$ cat src/rtl/localbus_master_pkg.sv
// localbus_master_pkg: localbus widths, FSM state encoding and responder register offsets
package localbus_master_pkg;
  localparam int LB_ADDR_W = 32;
  localparam int LB_DATA_W = 32;
  localparam logic [LB_ADDR_W-1:0] LB_REG_STATUS = 32'h0000_0004;
  localparam logic [LB_ADDR_W-1:0] LB_REG_IN_CNT = 32'h0000_000C;
  localparam logic [LB_ADDR_W-1:0] LB_REG_OUT_CNT = 32'h0000_0014;
  typedef enum logic [1:0] {IDLE_S, REQ_S, REL_S} lb_state_e;
endpackage

$ cat src/rtl/localbus_master_if.sv
// localbus_master_if: host command/response side and cfg responder side of the localbus master
interface localbus_master_if;
  import localbus_master_pkg::*;
  logic cmd_valid;
  logic cmd_ready;
  logic cmd_rw;
  logic [LB_ADDR_W-1:0] cmd_addr;
  logic [LB_DATA_W-1:0] cmd_wdata;
  logic rsp_valid;
  logic [LB_DATA_W-1:0] rsp_rdata;
  logic rsp_err;
  logic cfg_cs_n;
  logic cfg_rw;
  logic [LB_ADDR_W-1:0] cfg_addr;
  logic [LB_DATA_W-1:0] cfg_wdata;
  logic cfg_ack_n;
  logic [LB_DATA_W-1:0] cfg_rdata;
  logic busy;
  modport master (
    input cmd_valid, cmd_rw, cmd_addr, cmd_wdata, cfg_ack_n, cfg_rdata,
    output cmd_ready, rsp_valid, rsp_rdata, rsp_err, cfg_cs_n, cfg_rw, cfg_addr, cfg_wdata, busy
  );
  modport slave (
    output cmd_valid, cmd_rw, cmd_addr, cmd_wdata, cfg_ack_n, cfg_rdata,
    input cmd_ready, rsp_valid, rsp_rdata, rsp_err, cfg_cs_n, cfg_rw, cfg_addr, cfg_wdata, busy
  );
endinterface

$ cat src/rtl/localbus_master_sync.sv
// sync_sig: 2-flop synchronizer with active-low synchronous reset to RST_VAL
module sync_sig #(
  parameter logic RST_VAL = 1'b1
) (
  input  logic clk,
  input  logic rst_n,
  input  logic i_d,
  output logic o_q
);
  logic [1:0] r_ff;
  always_ff @(posedge clk)
    r_ff <= !rst_n ? {2{RST_VAL}} : {r_ff[0], i_d};
  assign o_q = r_ff[1];
endmodule

$ cat src/rtl/localbus_master.sv
// localbus_master: single-beat cfg command to cs_n/ack_n four-phase localbus request with
// per-phase timeout so a dead responder aborts instead of hanging the host.
module localbus_master
  import localbus_master_pkg::*;
#(
  parameter int TIMEOUT_CYCLES = 1024,
  parameter bit SYNC_ACK = 1'b1
) (
  input logic clk,
  input logic rst,
  localbus_master_if.master bus
);
  localparam int CW = $clog2(TIMEOUT_CYCLES);
  lb_state_e r_state, w_state_nx;
  logic [CW-1:0] r_cnt, w_cnt_nx;
  logic r_cs_n, w_cs_n_nx;
  logic r_rw, w_rw_nx;
  logic [LB_ADDR_W-1:0] r_addr, w_addr_nx;
  logic [LB_DATA_W-1:0] r_wdata, w_wdata_nx;
  logic [LB_DATA_W-1:0] r_rsp_rdata, w_rsp_rdata_nx;
  logic r_rsp_err, w_rsp_err_nx;
  logic r_rsp_valid, w_rsp_valid_nx;
  logic r_cmd_ready, w_cmd_ready_nx;
  logic r_busy;
  logic w_ack_s, w_fire, w_tmo;
  if (SYNC_ACK) begin : g_sync
    sync_sig #(.RST_VAL(1'b1)) u_ack_sync (
      .clk  (clk),
      .rst_n(~rst),
      .i_d  (bus.cfg_ack_n),
      .o_q  (w_ack_s)
    );
  end else begin : g_direct
    assign w_ack_s = bus.cfg_ack_n;
  end
  assign w_fire = bus.cmd_valid & r_cmd_ready;
  assign w_tmo = r_cnt == CW'(TIMEOUT_CYCLES - 1);
  // ack seen wins over a same-cycle timeout in both waiting states
  always_comb begin
    w_state_nx = r_state;
    w_cnt_nx = r_cnt;
    w_cs_n_nx = r_cs_n;
    w_rw_nx = r_rw;
    w_addr_nx = r_addr;
    w_wdata_nx = r_wdata;
    w_rsp_rdata_nx = r_rsp_rdata;
    w_rsp_err_nx = r_rsp_err;
    w_rsp_valid_nx = 1'b0;
    case (r_state)
      IDLE_S: if (w_fire) begin
        w_rw_nx = bus.cmd_rw;
        w_addr_nx = bus.cmd_addr;
        w_wdata_nx = bus.cmd_wdata;
        w_cs_n_nx = 1'b0;
        w_cnt_nx = '0;
        w_state_nx = REQ_S;
      end
      REQ_S: if (!w_ack_s || w_tmo) begin
        w_rsp_rdata_nx = (!w_ack_s && r_rw) ? bus.cfg_rdata : '0;
        w_rsp_err_nx = w_ack_s;
        w_cs_n_nx = 1'b1;
        w_cnt_nx = '0;
        w_state_nx = REL_S;
      end else begin
        w_cnt_nx = r_cnt + CW'(1);
      end
      REL_S: if (w_ack_s || w_tmo) begin
        w_rsp_rdata_nx = w_ack_s ? r_rsp_rdata : '0;
        w_rsp_err_nx = r_rsp_err | !w_ack_s;
        w_rsp_valid_nx = 1'b1;
        w_cnt_nx = '0;
        w_state_nx = IDLE_S;
      end else begin
        w_cnt_nx = r_cnt + CW'(1);
      end
      default: w_state_nx = IDLE_S;
    endcase
    w_cmd_ready_nx = (r_state == IDLE_S) && w_ack_s && !w_fire;
  end
  always_ff @(posedge clk) begin
    if (rst) begin
      r_state <= IDLE_S;
      r_cnt <= '0;
      r_cs_n <= 1'b1;
      r_rw <= 1'b0;
      r_addr <= '0;
      r_wdata <= '0;
      r_rsp_rdata <= '0;
      r_rsp_err <= 1'b0;
      r_rsp_valid <= 1'b0;
      r_cmd_ready <= 1'b0;
      r_busy <= 1'b0;
    end else begin
      r_state <= w_state_nx;
      r_cnt <= w_cnt_nx;
      r_cs_n <= w_cs_n_nx;
      r_rw <= w_rw_nx;
      r_addr <= w_addr_nx;
      r_wdata <= w_wdata_nx;
      r_rsp_rdata <= w_rsp_rdata_nx;
      r_rsp_err <= w_rsp_err_nx;
      r_rsp_valid <= w_rsp_valid_nx;
      r_cmd_ready <= w_cmd_ready_nx;
      r_busy <= w_state_nx != IDLE_S;
    end
  end
  assign bus.cmd_ready = r_cmd_ready;
  assign bus.rsp_valid = r_rsp_valid;
  assign bus.rsp_rdata = r_rsp_rdata;
  assign bus.rsp_err = r_rsp_err;
  assign bus.cfg_cs_n = r_cs_n;
  assign bus.cfg_rw = r_rw;
  assign bus.cfg_addr = r_addr;
  assign bus.cfg_wdata = r_wdata;
  assign bus.busy = r_busy;
endmodule

$ cat src/flat_wrapper.sv
// flat-port wrapper written by rule: the top's interface ports become plain ports
module localbus_master_flat import localbus_master_pkg::*;
#(
  parameter int TIMEOUT_CYCLES = 1024,
  parameter bit SYNC_ACK = 1'b1
)
  (clk, rst, bus_cmd_valid, bus_cmd_rw, bus_cmd_addr, bus_cmd_wdata, bus_cfg_ack_n, bus_cfg_rdata, bus_cmd_ready, bus_rsp_valid, bus_rsp_rdata, bus_rsp_err, bus_cfg_cs_n, bus_cfg_rw, bus_cfg_addr, bus_cfg_wdata, bus_busy);
  localbus_master_if bus_i ();
  input logic clk;
  input logic rst;
  input wire logic [$bits(bus_i.cmd_valid)-1:0] bus_cmd_valid;
  input wire logic [$bits(bus_i.cmd_rw)-1:0] bus_cmd_rw;
  input wire logic [$bits(bus_i.cmd_addr)-1:0] bus_cmd_addr;
  input wire logic [$bits(bus_i.cmd_wdata)-1:0] bus_cmd_wdata;
  input wire logic [$bits(bus_i.cfg_ack_n)-1:0] bus_cfg_ack_n;
  input wire logic [$bits(bus_i.cfg_rdata)-1:0] bus_cfg_rdata;
  output wire logic [$bits(bus_i.cmd_ready)-1:0] bus_cmd_ready;
  output wire logic [$bits(bus_i.rsp_valid)-1:0] bus_rsp_valid;
  output wire logic [$bits(bus_i.rsp_rdata)-1:0] bus_rsp_rdata;
  output wire logic [$bits(bus_i.rsp_err)-1:0] bus_rsp_err;
  output wire logic [$bits(bus_i.cfg_cs_n)-1:0] bus_cfg_cs_n;
  output wire logic [$bits(bus_i.cfg_rw)-1:0] bus_cfg_rw;
  output wire logic [$bits(bus_i.cfg_addr)-1:0] bus_cfg_addr;
  output wire logic [$bits(bus_i.cfg_wdata)-1:0] bus_cfg_wdata;
  output wire logic [$bits(bus_i.busy)-1:0] bus_busy;
  assign bus_i.cmd_valid = bus_cmd_valid;
  assign bus_i.cmd_rw = bus_cmd_rw;
  assign bus_i.cmd_addr = bus_cmd_addr;
  assign bus_i.cmd_wdata = bus_cmd_wdata;
  assign bus_i.cfg_ack_n = bus_cfg_ack_n;
  assign bus_i.cfg_rdata = bus_cfg_rdata;
  assign bus_cmd_ready = bus_i.cmd_ready;
  assign bus_rsp_valid = bus_i.rsp_valid;
  assign bus_rsp_rdata = bus_i.rsp_rdata;
  assign bus_rsp_err = bus_i.rsp_err;
  assign bus_cfg_cs_n = bus_i.cfg_cs_n;
  assign bus_cfg_rw = bus_i.cfg_rw;
  assign bus_cfg_addr = bus_i.cfg_addr;
  assign bus_cfg_wdata = bus_i.cfg_wdata;
  assign bus_busy = bus_i.busy;
  localbus_master #(.TIMEOUT_CYCLES(TIMEOUT_CYCLES), .SYNC_ACK(SYNC_ACK)) u_core (.clk(clk), .rst(rst), .bus(bus_i));
endmodule
$ cat config.mk
export PLATFORM = ihp-sg13g2
export DESIGN_NAME = localbus_master_flat
export DESIGN_NICKNAME = d
export VERILOG_FILES = /design/src/rtl/localbus_master_pkg.sv /design/src/rtl/localbus_master_if.sv /design/src/rtl/localbus_master_sync.sv /design/src/rtl/localbus_master.sv /design/src/flat_wrapper.sv
export SDC_FILE = /design/constraint.sdc
export NUM_CORES = 1
export LEC_CHECK = 0
export BUFFER_PORTS_ARGS = -buffer_cell sg13g2_buf_2
export CORE_UTILIZATION = 35
export CTS_CLUSTER_SIZE = 4
export DETAILED_ROUTE_END_ITERATION = 8
export PLACE_DENSITY = 0.64
export SYNTH_ARGS = -nofsm -noshare
export SYNTH_HDL_FRONTEND = slang
export SYNTH_HIERARCHICAL = 1
export SYNTH_SLANG_ARGS = --single-unit
$ cat constraint.sdc
create_clock -name clk -period 1.4 [get_ports clk]
set_input_delay 0.14 -clock clk [delete_from_list [all_inputs] [get_ports clk]]
set_output_delay 0.14 -clock clk [all_outputs]
set_load 0.02 [all_outputs]
==> impl_metrics.csv <==
group,metric,value,unit
worst_setup_path,worst-endpoint-arrival,1470,ps
routing,postRouteWirelength,23.3,mm
power,maximum_vdd_drop,6700,uV
finish,final_net_count,1106,
timing,setup-tns-final,0,ps
outcome,violations,"max-fanout violations",
timing,max-slew-margin-rel,0.922,
synth,synth_sequential_area_ratio,0.632,
finish,most_used_cells_in_the_layout_excluding_fill_and_tap_cells,"buf_2 (208), nand2_1 (156), dfrbpq_1 (116), tiehi (116), dlygate4sd3_1 (99)",
worst_setup_path,worstSetupStartpointType,"register",
finish,post_route_cells_drive_above_1_share,0.267,
timing,finalHoldViolCount,0,
floorplanning,tap-cell-count,0,
min_path,hold_path_startpoint,"bus_cmd_valid",
timing,fin_skew,5.57,ps
synth,synth.ff_latch_count,116,
timing,max_fanout_violation_count,1,
grt,grt_pass1_vias,5196,
finish,layout_commonest_cell,"buf_2",
clocking,cts_num_sinks,116,
clocking,htree_num_levels,5,
grt,grt_antenna_before_repair,0,
floorplanning,chipWidth,195,um
min_path,min_path_type,"primary input to register",
floorplanning,rows,42,
timing,worst_slew_pin_slew,195,ps
place,place_ws,172,ps
power,power_density_normalized_to_cell_area,673,mW/mm^2
routing,detail-route-antenna-nets,0,
floorplanning,die-height,195,um
grt,grt_pass1_wl,36.1,mm
synth,syn_avg_cell_area,17.3,sq um
clocking,tritoncts_clock_tree,"built",
clocking,clk-insertion-delay-late,360,ps
timing,fmaxAchievable,0.804,GHz
synth,synthesis.yosys.warnings,5,
synth,netlist.area_leader.share,0.632,
place,place_hpwl,16.2,mm
timing,grt_setup_unrepaired,"false",
routing,wl_per_cell,23.0,um
worst_setup_path,crit_start,"u_core/r_state[1]$_SDFF_PP0_",
routing,drt-vias-per-instance,4.88,
place,placement.io_buffers,202,
synth,synth_cell_types,23,
timing,drv_slew,0,
timing,setup_ws,157,ps
grt,grt_start_max_net_pins,17,
synth,netlist_instances,518,
routing,drc_violations_left,0,
clocking,cts_inserted_buffers,49,
floorplanning,floorplan.core_area,0.0254,sq mm
worst_setup_path,worst_ep_required_time,1630,ps
routing,num_vias,4952,
clocking,worst_setup_hold_path_clk_slew,20,ps
routing,first_pass_iters,4,
finish,antenna_cell_count,0,
routing,wl_metal3,8.88,mm
synth,post_synth_main_area_contributors,"dfrbpq_1 (63%), nand2_1 (13%), a21oi_1 (7.0%), o21ai_1 (3.6%), buf_1 (2.3%)",
finish,fillers,1293,
timing,post-route-period-util,0.888,
worst_setup_path,crit_fanout,8,
synth,synth_area,0.00899,sq mm
outcome,result_of_the_run,"finished with violations",
timing,endpoints_failing_setup,0,
routing,wl_metal2,14.1,mm
place,gp_routability_congestion,0.532,
power,power.leakage,777,nW
worst_setup_path,path_class,"register to register",
floorplanning,die_area,0.0381,sq mm
grt,grt_usage,0.0819,
synth,synth_largest_area_cell,"dfrbpq_1",
floorplanning,initial_core_util,0.354,
clocking,ctsRootBufferMaster,"buf_8",
clocking,clk_path_buf_depth,3,
grt,grt_overflow,0,
floorplanning,boundaryPins,203,
timing,finalCriticalPeriod,1240,ps
job,max-cap-violations,0,
routing,metal4_layer_wire_length_in_the_routed_design,351,um
worst_setup_path,timing.rr.start,"u_core/r_state[1]$_SDFF_PP0_",
routing,first_iter_violations,243,
finish,areaGrowthSynthToFinish,66.6,%
worst_setup_path,worstSetupEndpointType,"register",
worst max-delay path: stages (launching register included):
cell      delay, ps
dfrbpq_1        220
nand2b_1        160
o21ai_1          70
a221oi_1        200
buf_8           130
buf_1           190
nand2_1         110
o21ai_1          50
state kept, by name (all words and copies together) (netlist names):
name / count
u_core/r_cnt: 10
u_core/bus.cmd_ready: 1
u_core/bus.rsp_rdata: 32
u_core/r_state: 2
u_core/bus.cfg_wdata: 32
u_core/bus.cfg_addr: 32
u_core/bus.cfg_cs_n: 1
u_core/bus.rsp_err: 1
u_core/bus.busy: 1
u_core/bus.rsp_valid: 1
u_core/bus.cfg_rw: 1
u_core/g_sync.u_ack_sync/r_ff: 2
repair_timing:
| item | 4_1_cts | 5_1_grt |
|---|---|---|
| setup buffers | 0 | 0 |
| resized for setup | 0 | 0 |
| endpoints found under the hold margin | 98 | 1 |
| hold buffers | 98 | 1 |
synthesized netlist by cell type:
library cell / number
nor3_2: 1
buf_4: 1
inv_1: 37
nand2_2: 11
nor2b_1: 1
dfrbpq_1: 116
a21oi_1: 69
nand2_1: 156
nand3_1: 2
nor4_1: 6
nand2b_1: 6
mux2_1: 1
and2_1: 4
xnor2_1: 9
a221oi_1: 1
buf_8: 3
nor3_1: 7
o21ai_1: 36
buf_1: 28
nor2_1: 17
and3_1: 1
tiehi: 2
nand4_1: 3
path summary, 6_finish.rpt:
check	slack [ps]	to	cells after the start
worst min-delay path	160	u_core/r_cnt[0]$_SDFFE_PP0P_	5
worst max register to register	160	u_core/bus.rsp_rdata[15]$_SDFFE_PP0P_	7
worst max-delay path	160	u_core/bus.rsp_rdata[15]$_SDFFE_PP0P_	7
worst min register to register	270	u_core/g_sync.u_ack_sync/r_ff[1]$_SDFF_PN1_	1
per-layer routing:
layer / part of all wire / track usage
Metal3: 0.38 / 0.113
Metal4: 0.015 / 0
Metal2: 0.60 / 0.228
Metal5: 0 / 0
metrics by stage:
step,hold slack [ps],cell area (sq um),total power [mW],utilization,cells
after global placement,255,11800,5.19,0.464,855
after global routing,184,15000,10.4,0.590,1015
after floorplan,237,9810,4.95,-,632
final,161,15000,10.1,0.590,1015
after detailed placement,264,11800,5.19,0.464,855
after CTS,11.4,15000,10.1,0.589,1014
report_power, final:
part | switching, mW | total, mW | internal, mW
clock | 1.33 | 4.73 | 3.40
sequential | 0.0359 | 4.66 | 4.62
combinational | 0.341 | 0.692 | 0.352
total | 1.70 | 10.1 | 8.38
kinds of logic after synthesis:
kind of cell	share of synthesized area
AO/OA/AOI/OAI	0.108
XOR/XNOR	0.0145
buffers and inverters	0.0545
flip-flops	0.632
multiplexers	0.00202
other	0.00162
AND/OR/NAND/NOR	0.187
layout make-up:
class	instances	area, sq um	share of cell area
clock buffer	49	1500	0.100
multi-input combinational	331	2800	0.187
tie	116	842	0.0562
timing repair buffer	354	3880	0.259
inverter	37	201	0.0135
clock inverter	12	65.3	0.00436
sequential	116	5680	0.380
Note: power is estimated with default switching activity, not from simulation.
